File: src/rtl/mem_arb_pkg.sv
// rtl/mem_arb_pkg.sv - shared types, constants and byte-merge helper for mem_arbiter
// MEM_ARB_RMW_EN adds the RMW_RD state used for partial-strobe writes.
package mem_arb_pkg;

  typedef enum logic [2:0] {
    IDLE   = 3'd0,
`ifdef MEM_ARB_RMW_EN
    RMW_RD = 3'd4,
`endif
    READ   = 3'd1,
    WRITE  = 3'd2,
    RESP   = 3'd3
  } mem_arb_state_t;

  typedef logic port_t;

  localparam logic [3:0] STRB_FULL = 4'hF;
  localparam port_t      PORT_IF   = 1'b0;
  localparam port_t      PORT_LS   = 1'b1;

  // Strobe bit i selects lane [8i+7:8i]; bit 3 is the byte at addr+0.
  function automatic logic [31:0] merge_bytes(input logic [31:0] old_word,
                                               input logic [31:0] new_word,
                                               input logic [3:0]  strb);
    logic [31:0] merged;
    merged = old_word;
    for (int i = 0; i < 4; i++) begin
      if (strb[i]) merged[8*i +: 8] = new_word[8*i +: 8];
    end
    return merged;
  endfunction

endpackage

File: src/rtl/mem_arbiter_if.sv
// rtl/mem_arbiter_if.sv - requester and MemoryUnit signals of mem_arbiter
// slave is the arbiter side; master is the requesters plus the memory model.
interface mem_arbiter_if #(
  parameter int ADDR_W = 32,
  parameter int DATA_W = 32
);
  localparam int STRB_W = DATA_W / 8;

  logic              m0_req,    m1_req;
  logic              m0_we,     m1_we;
  logic [ADDR_W-1:0] m0_addr,   m1_addr;
  logic [DATA_W-1:0] m0_wdata,  m1_wdata;
  logic [STRB_W-1:0] m0_wstrb,  m1_wstrb;
  logic              m0_gnt,    m1_gnt;
  logic              m0_rvalid, m1_rvalid;
  logic [DATA_W-1:0] m0_rdata,  m1_rdata;

  logic              mem_write_enable;
  logic [ADDR_W-1:0] mem_read_addr;
  logic [ADDR_W-1:0] mem_write_addr;
  logic [DATA_W-1:0] mem_write_data;
  logic [DATA_W-1:0] mem_read_data;
  logic              busy;

  modport slave (
    input  m0_req, m0_we, m0_addr, m0_wdata, m0_wstrb,
    input  m1_req, m1_we, m1_addr, m1_wdata, m1_wstrb,
    output m0_gnt, m0_rvalid, m0_rdata,
    output m1_gnt, m1_rvalid, m1_rdata,
    output mem_write_enable, mem_read_addr, mem_write_addr, mem_write_data,
    input  mem_read_data,
    output busy
  );

  modport master (
    output m0_req, m0_we, m0_addr, m0_wdata, m0_wstrb,
    output m1_req, m1_we, m1_addr, m1_wdata, m1_wstrb,
    input  m0_gnt, m0_rvalid, m0_rdata,
    input  m1_gnt, m1_rvalid, m1_rdata,
    input  mem_write_enable, mem_read_addr, mem_write_addr, mem_write_data,
    output mem_read_data,
    input  busy
  );

endinterface

File: src/rtl/mem_arb_rr.sv
// rtl/mem_arb_rr.sv - combinational two-way round-robin picker; last_grant lives in mem_arbiter
module mem_arb_rr
  import mem_arb_pkg::*;
(
  input  logic [1:0] req,
  input  port_t      last_grant,
  output logic [1:0] gnt,
  output port_t      sel
);

  always_comb begin
    sel = PORT_IF;
    if (req == 2'b11) begin
      sel = (last_grant == PORT_IF) ? PORT_LS : PORT_IF;
    end else if (req[1]) begin
      sel = PORT_LS;
    end
    gnt = 2'b00;
    if (req != 2'b00) begin
      gnt = (sel == PORT_LS) ? 2'b10 : 2'b01;
    end
  end

endmodule

File: src/rtl/mem_arbiter.sv
// rtl/mem_arbiter.sv - round-robin sharing of a single-port MemoryUnit between fetch and load/store
// MEM_ARB_RMW_EN: partial-strobe writes are read-modify-write through RMW_RD.
module mem_arbiter
  import mem_arb_pkg::*;
#(
  parameter int ADDR_W = 32,
  parameter int DATA_W = 32
) (
  input logic          clock,
  input logic          reset,
  mem_arbiter_if.slave bus
);

  localparam int STRB_W = DATA_W / 8;

  mem_arb_state_t    state;
  logic [ADDR_W-1:0] addr_q;
  logic              we_q;
  logic [DATA_W-1:0] wdata_q;
  logic [DATA_W-1:0] rdata_q;
  logic [STRB_W-1:0] wstrb_q;
  port_t             port_q;
  port_t             last_grant;

  logic [1:0]        req;
  logic [1:0]        rr_gnt;
  port_t             sel;
  logic              grant;
  logic              resp;
  logic              sel_we;
  logic [ADDR_W-1:0] sel_addr;
  logic [DATA_W-1:0] sel_wdata;
  logic [STRB_W-1:0] sel_wstrb;

  assign req = {bus.m1_req, bus.m0_req};

  mem_arb_rr u_rr (
    .req        (req),
    .last_grant (last_grant),
    .gnt        (rr_gnt),
    .sel        (sel)
  );

  assign grant      = (state == IDLE) && !reset && (req != 2'b00);
  assign bus.m0_gnt = grant && rr_gnt[0];
  assign bus.m1_gnt = grant && rr_gnt[1];

  assign sel_we    = (sel == PORT_LS) ? bus.m1_we    : bus.m0_we;
  assign sel_addr  = (sel == PORT_LS) ? bus.m1_addr  : bus.m0_addr;
  assign sel_wdata = (sel == PORT_LS) ? bus.m1_wdata : bus.m0_wdata;
  assign sel_wstrb = (sel == PORT_LS) ? bus.m1_wstrb : bus.m0_wstrb;

  always_ff @(posedge clock) begin
    if (reset) begin
      state      <= IDLE;
      addr_q     <= '0;
      we_q       <= 1'b0;
      wdata_q    <= '0;
      wstrb_q    <= '0;
      rdata_q    <= '0;
      port_q     <= PORT_IF;
      last_grant <= PORT_LS;
    end else begin
      case (state)
        IDLE: begin
          if (grant) begin
            addr_q     <= sel_addr;
            we_q       <= sel_we;
            wdata_q    <= sel_wdata;
            wstrb_q    <= sel_wstrb;
            port_q     <= sel;
            last_grant <= sel;
            if (!sel_we) begin
              state <= READ;
`ifdef MEM_ARB_RMW_EN
            end else if (sel_wstrb != STRB_FULL && sel_wstrb != '0) begin
              state <= RMW_RD;
`endif
            end else begin
              state <= WRITE;
            end
          end
        end
        READ: begin
          rdata_q <= bus.mem_read_data;
          state   <= RESP;
        end
`ifdef MEM_ARB_RMW_EN
        RMW_RD: begin
          wdata_q <= merge_bytes(bus.mem_read_data, wdata_q, wstrb_q);
          state   <= WRITE;
        end
`endif
        WRITE:   state <= RESP;
        RESP:    state <= IDLE;
        default: state <= IDLE;
      endcase
    end
  end

  // Read and write share addr_q; the memory only acts on write_enable.
  assign bus.mem_read_addr    = addr_q;
  assign bus.mem_write_addr   = addr_q;
  assign bus.mem_write_data   = wdata_q;
  assign bus.mem_write_enable = (state == WRITE) && (wstrb_q != '0) && !reset;

  assign resp          = (state == RESP) && !reset;
  assign bus.m0_rvalid = resp && (port_q == PORT_IF);
  assign bus.m1_rvalid = resp && (port_q == PORT_LS);
  assign bus.m0_rdata  = (bus.m0_rvalid && !we_q) ? rdata_q : '0;
  assign bus.m1_rdata  = (bus.m1_rvalid && !we_q) ? rdata_q : '0;
  assign bus.busy      = (state != IDLE);

endmodule

File: src/flat_wrapper.sv
// flat-port wrapper written by rule: the top's interface ports become plain ports
module mem_arbiter_flat import mem_arb_pkg::*;
#(
  parameter int ADDR_W = 32,
  parameter int DATA_W = 32
)
  (clock, reset, bus_m0_req, bus_m0_we, bus_m0_addr, bus_m0_wdata, bus_m0_wstrb, bus_m1_req, bus_m1_we, bus_m1_addr, bus_m1_wdata, bus_m1_wstrb, bus_m0_gnt, bus_m0_rvalid, bus_m0_rdata, bus_m1_gnt, bus_m1_rvalid, bus_m1_rdata, bus_mem_write_enable, bus_mem_read_addr, bus_mem_write_addr, bus_mem_write_data, bus_mem_read_data, bus_busy);
  mem_arbiter_if #(.ADDR_W(ADDR_W), .DATA_W(DATA_W)) bus_i ();
  input logic clock;
  input logic reset;
  input wire logic [$bits(bus_i.m0_req)-1:0] bus_m0_req;
  input wire logic [$bits(bus_i.m0_we)-1:0] bus_m0_we;
  input wire logic [$bits(bus_i.m0_addr)-1:0] bus_m0_addr;
  input wire logic [$bits(bus_i.m0_wdata)-1:0] bus_m0_wdata;
  input wire logic [$bits(bus_i.m0_wstrb)-1:0] bus_m0_wstrb;
  input wire logic [$bits(bus_i.m1_req)-1:0] bus_m1_req;
  input wire logic [$bits(bus_i.m1_we)-1:0] bus_m1_we;
  input wire logic [$bits(bus_i.m1_addr)-1:0] bus_m1_addr;
  input wire logic [$bits(bus_i.m1_wdata)-1:0] bus_m1_wdata;
  input wire logic [$bits(bus_i.m1_wstrb)-1:0] bus_m1_wstrb;
  output wire logic [$bits(bus_i.m0_gnt)-1:0] bus_m0_gnt;
  output wire logic [$bits(bus_i.m0_rvalid)-1:0] bus_m0_rvalid;
  output wire logic [$bits(bus_i.m0_rdata)-1:0] bus_m0_rdata;
  output wire logic [$bits(bus_i.m1_gnt)-1:0] bus_m1_gnt;
  output wire logic [$bits(bus_i.m1_rvalid)-1:0] bus_m1_rvalid;
  output wire logic [$bits(bus_i.m1_rdata)-1:0] bus_m1_rdata;
  output wire logic [$bits(bus_i.mem_write_enable)-1:0] bus_mem_write_enable;
  output wire logic [$bits(bus_i.mem_read_addr)-1:0] bus_mem_read_addr;
  output wire logic [$bits(bus_i.mem_write_addr)-1:0] bus_mem_write_addr;
  output wire logic [$bits(bus_i.mem_write_data)-1:0] bus_mem_write_data;
  input wire logic [$bits(bus_i.mem_read_data)-1:0] bus_mem_read_data;
  output wire logic [$bits(bus_i.busy)-1:0] bus_busy;
  assign bus_i.m0_req = bus_m0_req;
  assign bus_i.m0_we = bus_m0_we;
  assign bus_i.m0_addr = bus_m0_addr;
  assign bus_i.m0_wdata = bus_m0_wdata;
  assign bus_i.m0_wstrb = bus_m0_wstrb;
  assign bus_i.m1_req = bus_m1_req;
  assign bus_i.m1_we = bus_m1_we;
  assign bus_i.m1_addr = bus_m1_addr;
  assign bus_i.m1_wdata = bus_m1_wdata;
  assign bus_i.m1_wstrb = bus_m1_wstrb;
  assign bus_m0_gnt = bus_i.m0_gnt;
  assign bus_m0_rvalid = bus_i.m0_rvalid;
  assign bus_m0_rdata = bus_i.m0_rdata;
  assign bus_m1_gnt = bus_i.m1_gnt;
  assign bus_m1_rvalid = bus_i.m1_rvalid;
  assign bus_m1_rdata = bus_i.m1_rdata;
  assign bus_mem_write_enable = bus_i.mem_write_enable;
  assign bus_mem_read_addr = bus_i.mem_read_addr;
  assign bus_mem_write_addr = bus_i.mem_write_addr;
  assign bus_mem_write_data = bus_i.mem_write_data;
  assign bus_i.mem_read_data = bus_mem_read_data;
  assign bus_busy = bus_i.busy;
  mem_arbiter #(.ADDR_W(ADDR_W), .DATA_W(DATA_W)) u_core (.clock(clock), .reset(reset), .bus(bus_i));
endmodule
File: config.mk
export PLATFORM = asap7
export DESIGN_NAME = mem_arbiter_flat
export DESIGN_NICKNAME = d
export VERILOG_FILES = /design/src/rtl/mem_arb_pkg.sv /design/src/rtl/mem_arbiter_if.sv /design/src/rtl/mem_arb_rr.sv /design/src/rtl/mem_arbiter.sv /design/src/flat_wrapper.sv
export SDC_FILE = /design/constraint.sdc
export NUM_CORES = 1
export LEC_CHECK = 0
export ABC_AREA = 1
export BUFFER_PORTS_ARGS = -buffer_cell BUFx3_ASAP7_75t_R
export CORE_ASPECT_RATIO = 2
export CORE_MARGIN = 2.5
export CORE_UTILIZATION = 29
export CORNER = TC
export CTS_CLUSTER_DIAMETER = 8
export CTS_CLUSTER_SIZE = 12
export DETAILED_ROUTE_END_ITERATION = 10
export GPL_TIMING_DRIVEN = 0
export SLEW_MARGIN = 15
export SYNTH_ARGS = -nofsm -noshare
export SYNTH_HDL_FRONTEND = slang
export SYNTH_SLANG_ARGS = --single-unit
File: constraint.sdc
# times in ps, capacitances in fF
create_clock -name clock -period 248 [get_ports clock]
set_input_delay 12.4 -clock clock [delete_from_list [all_inputs] [get_ports clock]]
set_output_delay 12.4 -clock clock [all_outputs]
set_load 2 [all_outputs]
==> impl_metrics.tcl, run 1 <==
set metrics [dict create \
    synth_area_leaders "DFFHQNx1, OAI21x1, AOI21x1" \
    highest_layer "M5" \
    crit_path_end_kind "output port" \
    ir_drop_v 0.003443 \
    slew_headroom 0.7657 \
    gp_congestion 0.5370 \
    cap_viol_max_count 0 \
    synth.cell_area_sq_um 102.1 \
    yosysTopAreaCell "DFFHQNx1" \
    viasPerCell 5.544 \
    p_leak_nw 163.6 \
    cp_max_fo 5 \
    hpwl_mm 3.036 \
    drtPass1Iterations 4 \
    p_per_area_mw_per_mm2 11410 \
    arrival_ps 275 \
    synthSimpleGateAreaFrac 0.1635 \
    r2r_slack_ps -20 \
    grt_max_degree 18 \
    crit_path_top_delay_cell "DFFHQNx2" \
    die_h_um 31.54 \
    synth_cell_types 23 \
    fin_crit_ps 287.7 \
    finalInstanceArea_sq_um 161.1 \
    cts_buffers 9 \
    cp_num_buf_inv 3 \
    syn_inst 950 \
    wl_mm 3.646 \
    place_area_sq_um 137.3 \
    synth_comb_area_leader "compound AO/OA/AOI/OAI gates" \
    layout.nets 1700 \
    grt-ovfl-total 0 \
    p_total_mw 1.838 \
    max_slew.worst_pin.slew_ps 74.98 \
    cp_top_family "simple AND/OR/NAND/NOR gates" \
    clkSinkCount 105 \
    synth_compound_area_frac 0.3547 \
    clk_latency_ps 58 \
    clk_pin_slew_ps 20 \
    final_common_cell "BUFx3" \
    rsz0062_at_grt "yes" \
    core_sq_um 346.5 \
    synthToLayoutAreaGrowth_pct 57.78 \
    start_kind "register" \
    setup-violations-final 113 \
    seq_area_frac_synth 0.2998 \
    final_core_util 0.4650 \
    hold_start "bus_mem_read_data[1]" \
    synth_seq_cells 105 \
    num_rows 97 \
    wl_m3_mm 1.641 \
    cts.path.max_buffers 2 \
    grt_pass1_vias 9560 \
    post-route-drc-count 0 \
    m2_length_mm 1.229 \
    final_cell_mix "BUFx3, BUFx2, INVx1" \
    grt_pass1_wl_mm 5.487 \
    ys_warn_count 1 \
    drt_iter0_drc 49 \
    maxSlewViolCount 0 \
    antennaDiodeCount 0 \
    finalCritPeriodShare 1.160 \
    finalNonFillerCells 1724 \
    placed_cells 1482 \
    clock_skew_ps 3.707 \
    critPathMostFrequentCell "BUFx3" \
    regToRegStartpoint "u_core.state[1]" \
    synth-adder-area-share 0 \
    gr-usage-all-layers 0.07558 \
    h-tree-depth 3 \
    max_freq_ghz 3.476 \
    violations "setup timing" \
    root_buffer "BUFx8" \
    hold_viol 0 \
    yosysTopAreaCellShare 0.2998 \
    io_pins 340 \
    cp_cell_sequence "INVx2 > AND4x2 > BUFx3 > AND3x1 > BUFx3" \
    syn_nets 1124 \
    m4_length_um 566 \
    crit_start "u_core.state[1]" \
    seq_area_sq_um 30.63 \
    fin_ws_ps -39.73 \
    status "finished, violations left" \
    avgSynthCellArea_sq_um 0.1075 \
    wl_per_cell_um 2.115 \
    die_area_sq_um 576.1 \
    initial_utilization 0.2947 \
    cts_tree "built" \
    ant_nets 0 \
    fin_tns_setup_ps -3013 \
    port_buffers 338 \
    required_ps 236 \
    min_path_type "primary input to register" \
    fillers 1779 \
    max_stage_delay_ps 70 \
    vias 9558 \
    drive_gt1_frac 0.4974 \
    die_x_um 18.27 \
    yosys.area_share.xor_xnor 0 \
    multi_input_comb_area_sq_um 53.30 \
    criticalPathCategory "register to output port" \
]
==> Yosys cell counts (all sizes together) <==
library cell / count
INV: 247
AND2: 34
OA21: 2
OR3: 1
OR2: 1
AO21: 1
NAND2: 43
OA211: 32
OAI21: 139
NOR2: 71
AND3: 32
AOI21: 137
DFFHQN: 105
NOR3: 1
BUF: 101
AND4: 2
OR4: 1
==> flip-flops by register name, indices dropped and copies added, names as in the netlist <==
| register | cells |
|---|---|
| u_core.bus.mem_write_data | 32 |
| u_core.state | 2 |
| u_core.bus.mem_read_addr | 32 |
| u_core.rdata_q | 32 |
| u_core.we_q | 1 |
| u_core.last_grant | 1 |
| u_core.wstrb_q | 4 |
| u_core.port_q | 1 |
==> layer usage <==
| layer | vias up | track usage |
|---|---|---|
| M1 | 4041 | - |
| M2 | 4824 | 0.1353 |
| M3 | 559 | 0.1469 |
| M4 | 134 | 0.05889 |
| M5 | 0 | 0.03095 |
| M6 | 0 | 0 |
| M7 | - | 0 |
==> timing repair <==
| action | in CTS | in global routing |
|---|---|---|
| setup endpoints to repair | 73 | 135 |
| hold buffers | 200 | 0 |
| setup buffers | 10 | 13 |
| gates cloned | 1 | 4 |
| hold endpoints to repair | 104 | 0 |
| pin swaps | 8 | 3 |
| resized for setup | 80 | 20 |
==> report_power, final <==
part | internal, mW | switching [mW] | leakage (nW)
clock network | 0.178 | 0.187 | 3.43
logic | 0.386 | 0.441 | 137
registers | 0.612 | 0.0339 | 23.5
==> worst paths after layout <==
path / end / cells past startpoint
max: bus_m0_rdata[6] / 5
min: u_core.rdata_q[1] / 3
max reg2reg: u_core.bus.mem_read_addr[25] / 9
min reg2reg: u_core.bus.mem_write_data[9] / 3
==> worst register-to-register path, delay by kind of cell (launching register included) <==
kind | cells | stage delay, ps
buffers and inverters | 5 | 118
AO/OA/AOI/OAI | 2 | 28
flip-flops | 1 | 70
AND/OR/NAND/NOR | 2 | 39
==> cells by family after synthesis <==
kind of cell | after synthesis
flops | 105
buf+inv | 348
compound gates | 311
simple gates | 186
==> cell type report <==
type	count	area share
sequential	105	0.1901
timing repair buffer	564	0.3006
buffer	101	0.05936
tap	194	0.03511
clock buffer	11	0.01294
clock inverter	4	0.003801
inverter	247	0.06723
multi-input combinational	498	0.3308
==> per-stage QoR <==
stage / setup slack, ps / hold WS (ps)
2_1_floorplan: 12.77 / 28.24
5_1_grt: -52.05 / 1.877
3_5_place_dp: -15.29 / 46.96
3_3_place_gp: -11.38 / 46.97
4_1_cts: -48.52 / 0.8738
6_report: -39.73 / 3.790
No activity file was read; power rests on OpenSTA's default activity.
==> inputs of run 2 (changes only) <==
Settings changed: ABC_AREA 1 to 0.
==> impl_metrics.tcl, run 2 <==
set metrics [dict create \
    status "finished, violations left" \
    violations "setup timing" \
    cp_cell_sequence "BUFx3 > INVx2 > AND4x2 > NAND2x2 > BUFx6f > NOR2x1 > BUFx3" \
    dp_slack_ps -30.39 \
    fillers 1192 \
    maxSlewViolCount 0 \
    avgSynthCellArea_sq_um 0.1262 \
    ys_warn_count 1 \
    p_total_mw 2.823 \
    hpwl_mm 2.528 \
    switchingPower_mw 0.9788 \
    syn_inst 582 \
    start_kind "register" \
    clock_skew_ps 3.225 \
    cap_viol_max_count 0 \
    gp_congestion 0.5484 \
    sw_frac_of_total 0.3467 \
    grt_max_degree 20 \
    core_sq_um 247.5 \
    post-route-drc-count 0 \
    cp_max_fo 8 \
    clkSinkCount 105 \
    h-tree-depth 3 \
    die_area_sq_um 447.0 \
    synthToLayoutAreaGrowth_pct 104.6 \
    synth.cell_area_sq_um 73.44 \
    finalNonFillerCells 1445 \
    finalCritPeriodShare 1.172 \
    gr-usage-all-layers 0.08710 \
    port_buffers 338 \
    io_pins 340 \
    final_common_cell "BUFx2" \
    crit_path_end_kind "output port" \
    intPower_mw 1.844 \
    root_buffer "BUFx8" \
    max_slew.worst_pin.slew_ps 77.93 \
    fin_hold_ws_ps 3.075 \
    multi_input_comb_area_sq_um 38.11 \
    cts_tree "built" \
    seq_area_frac_synth 0.4169 \
    hold_viol 0 \
    required_ps 236 \
    post-synth-top-count-cell "DFFHQNx1" \
    synth_cell_types 24 \
    cts_buffers 9 \
    num_rows 82 \
    wl_per_cell_um 2.426 \
    max_freq_ghz 3.442 \
    ir_drop_v 0.009097 \
    synth_common_cells "DFFHQNx1, INVx1, NOR2x1" \
    placed_cells 1084 \
    grt-ovfl-total 0 \
    fin_ws_ps -42.53 \
    layout.nets 1450 \
    finalInstanceArea_sq_um 150.2 \
    synthArstFlopShare 0 \
    drtPass1Iterations 4 \
    criticalPathCategory "register to output port" \
    ant_nets 0 \
    synth_seq_cells 105 \
    clk_pin_slew_ps 20 \
    die_x_um 16.25 \
    clk_latency_ps 56 \
    fin_crit_ps 290.5 \
    critPathMostFrequentCell "BUFx3" \
    cts.path.max_buffers 2 \
    place_area_sq_um 107.9 \
    die_h_um 27.50 \
    synth_area_leaders "DFFHQNx1, NOR2x1, AO221x1" \
    rsz0062_at_grt "yes" \
    slew_headroom 0.7565 \
    arrival_ps 278 \
    min_path_type "primary input to register" \
    viasPerCell 5.706 \
    seq_area_sq_um 30.62 \
    yosysTopAreaCell "DFFHQNx1" \
    max_stage_delay_ps 54 \
    yosysTopAreaCellShare 0.4169 \
    drive_gt1_frac 0.7299 \
    initial_utilization 0.2967 \
    antennaDiodeCount 0 \
    syn_nets 756 \
    grt_pass1_wl_mm 4.752 \
    setup-violations-final 146 \
    comb_power_share 0.533 \
    p_clk_frac 0.136 \
    vias 8245 \
    grt_pass1_vias 7862 \
    drt_iter0_drc 255 \
    sequentialPowerShare 0.331 \
    crit_path_top_delay_cell "DFFHQNx1" \
    ys.flop_type "DFFHQNx1" \
    p_per_area_mw_per_mm2 18790 \
    final_cell_mix "BUFx2, BUFx3, DFFHQNx1" \
    p_leak_nw 172.2 \
    wl_mm 3.506 \
]
## run 2: cell count changes after synthesis, sizes merged, moves of 19 or more
cell and delta:
INV -154, OAI21 -138, AOI21 -135, AO221 +49, AND3 -32, BUF -26
OA222 +19
## run 2: kinds of logic after synthesis
kind of cell / count (synthesis) / synth area share
buf+inv: 168 / 0.1352
compound gates: 112 / 0.2116
flops: 105 / 0.4169
simple gates: 197 / 0.2363
## run 2: power groups by stage
stage	registers [mW]	clock network [mW]	logic [mW]
floorplan	0.916	0	0.705
global placement	0.928	0	1.07
detailed placement	0.929	0	1.07
CTS	0.918	0.390	1.30
global route	0.943	0.405	1.57
finish	0.934	0.383	1.51
## run 2: through the flow
stage                     setup TNS [ps]    util
final                              -4100  0.6070
after global routing               -5367  0.6070
after CTS                          -3637  0.5536
after detailed placement           -1772  0.4361
after global placement             -1703  0.4361
after floorplan                   -16.85       -
## run 2: what timing repair did
action,4_1_cts,5_1_grt
pin swaps,7,13
gates cloned,13,5
endpoints found under the hold margin,103,49
resized for setup,155,134
setup buffers,24,15
setup endpoints to repair,139,143
hold buffers,228,69
## run 2: per-layer routing
metal  vias up  global-route usage  routed length, um
M6           0                   0                  0
M5           4             0.04176                233
M3         581              0.1705               1636
M1        3285                   -                  -
M2        4216              0.1528               1135
M4         159             0.06366                500
M7           -                   0                  0
## run 2: final cells by class
| class | instances | area share |
|---|---|---|
| well taps | 164 | 0.03183 |
| clock inverters | 2 | 0.001165 |
| repair buffers | 689 | 0.4104 |
| clock buffers | 14 | 0.01679 |
| flip-flops and latches | 105 | 0.2038 |
| multi-input cells | 309 | 0.2537 |
| plain buffers | 69 | 0.05435 |
| inverters | 93 | 0.02795 |
## run 2: final timing paths
check                        startpoint                      endpoint  slack [ps]  cells past startpoint
hold reg to reg       u_core.last_grant             u_core.last_grant          68                      1
setup / recovery        u_core.state[1]              bus_m0_rdata[27]         -43                      7
setup reg to reg        u_core.state[1]  u_core.bus.mem_read_addr[15]         -33                      9
hold / removal    bus_mem_read_data[10]            u_core.rdata_q[10]           3                      3
## run 2: critical path: cells and delay by family, from the launching register on
kind                   cells  cell delay (ps)
buffers and inverters      4               87
and+or+nand+nor            3               76
DFF                        1               54
==> inputs of run 3 (changes only) <==
Settings changed: PLACE_DENSITY from default to 0.67.
==> impl_metrics.tcl, run 3 (synthesized netlist as in run 2, its figures left out) <==
set metrics [dict create \
    final_cell_mix "BUFx3, BUFx2, DFFHQNx1" \
    violations "setup timing" \
    post-route-drc-count 0 \
    cp_max_fo 8 \
    required_ps 236 \
    hold_start "bus_mem_read_data[22]" \
    rsz0062_at_grt "yes" \
    criticalPathCategory "register to output port" \
    finalNonFillerCells 1417 \
    ant_nets 0 \
    hold_viol 0 \
    grt-ovfl-total 0 \
    regToRegStartpoint "u_core.state[0]" \
    num_rows 82 \
    start_kind "register" \
    clk_pin_slew_ps 19 \
    cts.path.max_buffers 2 \
    maxSlewViolCount 0 \
    die_area_sq_um 447.0 \
    clk_latency_ps 57 \
    drtPass1Iterations 4 \
    clock_skew_ps 3.585 \
    fillers 1157 \
    wl_mm 3.408 \
    arrival_ps 278 \
    root_buffer "BUFx8" \
    crit_path_end_kind "output port" \
    cap_viol_max_count 0 \
    hpwl_mm 2.503 \
    holdPathStages 3 \
    h-tree-depth 3 \
    port_buffers 338 \
    wl_per_cell_um 2.405 \
    cts_tree "built" \
    p_per_area_mw_per_mm2 18570 \
    grt_pass1_wl_mm 4.703 \
    drive_gt1_frac 0.7071 \
    fin_crit_ps 290.1 \
    status "finished, violations left" \
    io_pins 340 \
    min_path_type "primary input to register" \
    reg2regPathDepth 9 \
    layout.nets 1423 \
    crit_start "u_core.state[0]" \
    fin_ws_ps -42.13 \
    ir_drop_v 0.008217 \
    fin_tns_setup_ps -3790 \
    grt_max_degree 20 \
    finalCritPeriodShare 1.170 \
    gr-usage-all-layers 0.08629 \
    clkSinkCount 105 \
    synthToLayoutAreaGrowth_pct 92.95 \
    setup-violations-final 143 \
    vias 8090 \
    viasPerCell 5.709 \
    die_h_um 27.50 \
    grt_pass1_vias 7807 \
    slew_headroom 0.7230 \
    drt_iter0_drc 202 \
    die_x_um 16.25 \
    core_sq_um 247.5 \
    r2r_slack_ps -31 \
    initial_utilization 0.2967 \
    placed_cells 1084 \
    p_leak_nw 156.5 \
    final_common_cell "BUFx3" \
    antennaDiodeCount 0 \
    max_freq_ghz 3.447 \
    max_slew.worst_pin.slew_ps 88.63 \
    cts_buffers 9 \
    gp_congestion 0.5407 \
]
[run 3: critical path, cell delays in order, from the launching register on]
cell and delay (ps):
DFFHQNx1 59, OR2x2 30, OR3x1 32, OR2x6 38, BUFx12f 25, NOR2x1 10, BUFx3 21
[run 3: cell type report]
cell class | count | area (sq um) | share of cell area
plain buffers | 71 | 7.377 | 0.05206
clock buffers | 13 | 2.639 | 0.01862
clock inverters | 2 | 0.1750 | 0.001235
inverters | 93 | 4.170 | 0.02943
multi-input cells | 309 | 34.69 | 0.2448
flip-flops and latches | 105 | 30.62 | 0.2161
well taps | 164 | 4.782 | 0.03375
repair buffers | 660 | 57.26 | 0.4041
[run 3: worst paths after layout]
kind | endpoint
setup reg to reg | u_core.bus.mem_read_addr[7]
hold / removal | u_core.rdata_q[22]
hold reg to reg | u_core.last_grant
setup / recovery | bus_m1_rdata[23]
[run 3: what timing repair did]
action,CTS,global route
hold buffers,227,58
endpoints found under the setup margin,152,164
resized for setup,110,56
setup buffers,23,5
endpoints found under the hold margin,103,41
pin swaps,8,10
gates cloned,10,2
[run 3: report_power, final]
| part | switching [mW] | internal (mW) | leakage [nW] |
|---|---|---|---|
| logic | 0.594 | 0.717 | 129 |
| clock network | 0.178 | 0.220 | 3.99 |
| registers | 0.134 | 0.789 | 23.5 |
[run 3: routing by layer]
layer / share of wire / wire length, um / vias to the layer above / global-route usage
M7: 0 / 0 / - / 0
M6: 0 / 0 / 0 / 0
M5: 0.070 / 238 / 2 / 0.04211
M4: 0.16 / 546 / 153 / 0.07086
M3: 0.46 / 1558 / 592 / 0.1682
M2: 0.31 / 1064 / 4113 / 0.1445
M1: - / - / 3230 / -
[run 3: per-stage QoR]
stage / setup WS [ps] / hold WS [ps] / instance area [sq um] / util / total power, mW
finish: -42.13 / 2.857 / 141.7 / 0.5726 / 2.631
CTS: -41.88 / -22.42 / 134.4 / 0.5431 / 2.590
detailed placement: -27.50 / 39.53 / 107.9 / 0.4361 / 2.003
global placement: -26.52 / 39.22 / 107.9 / 0.4361 / 1.999
global route: -53.63 / 0.02490 / 141.7 / 0.5726 / 2.724
floorplan: -1.860 / 24.17 / 73.59 / - / 1.621
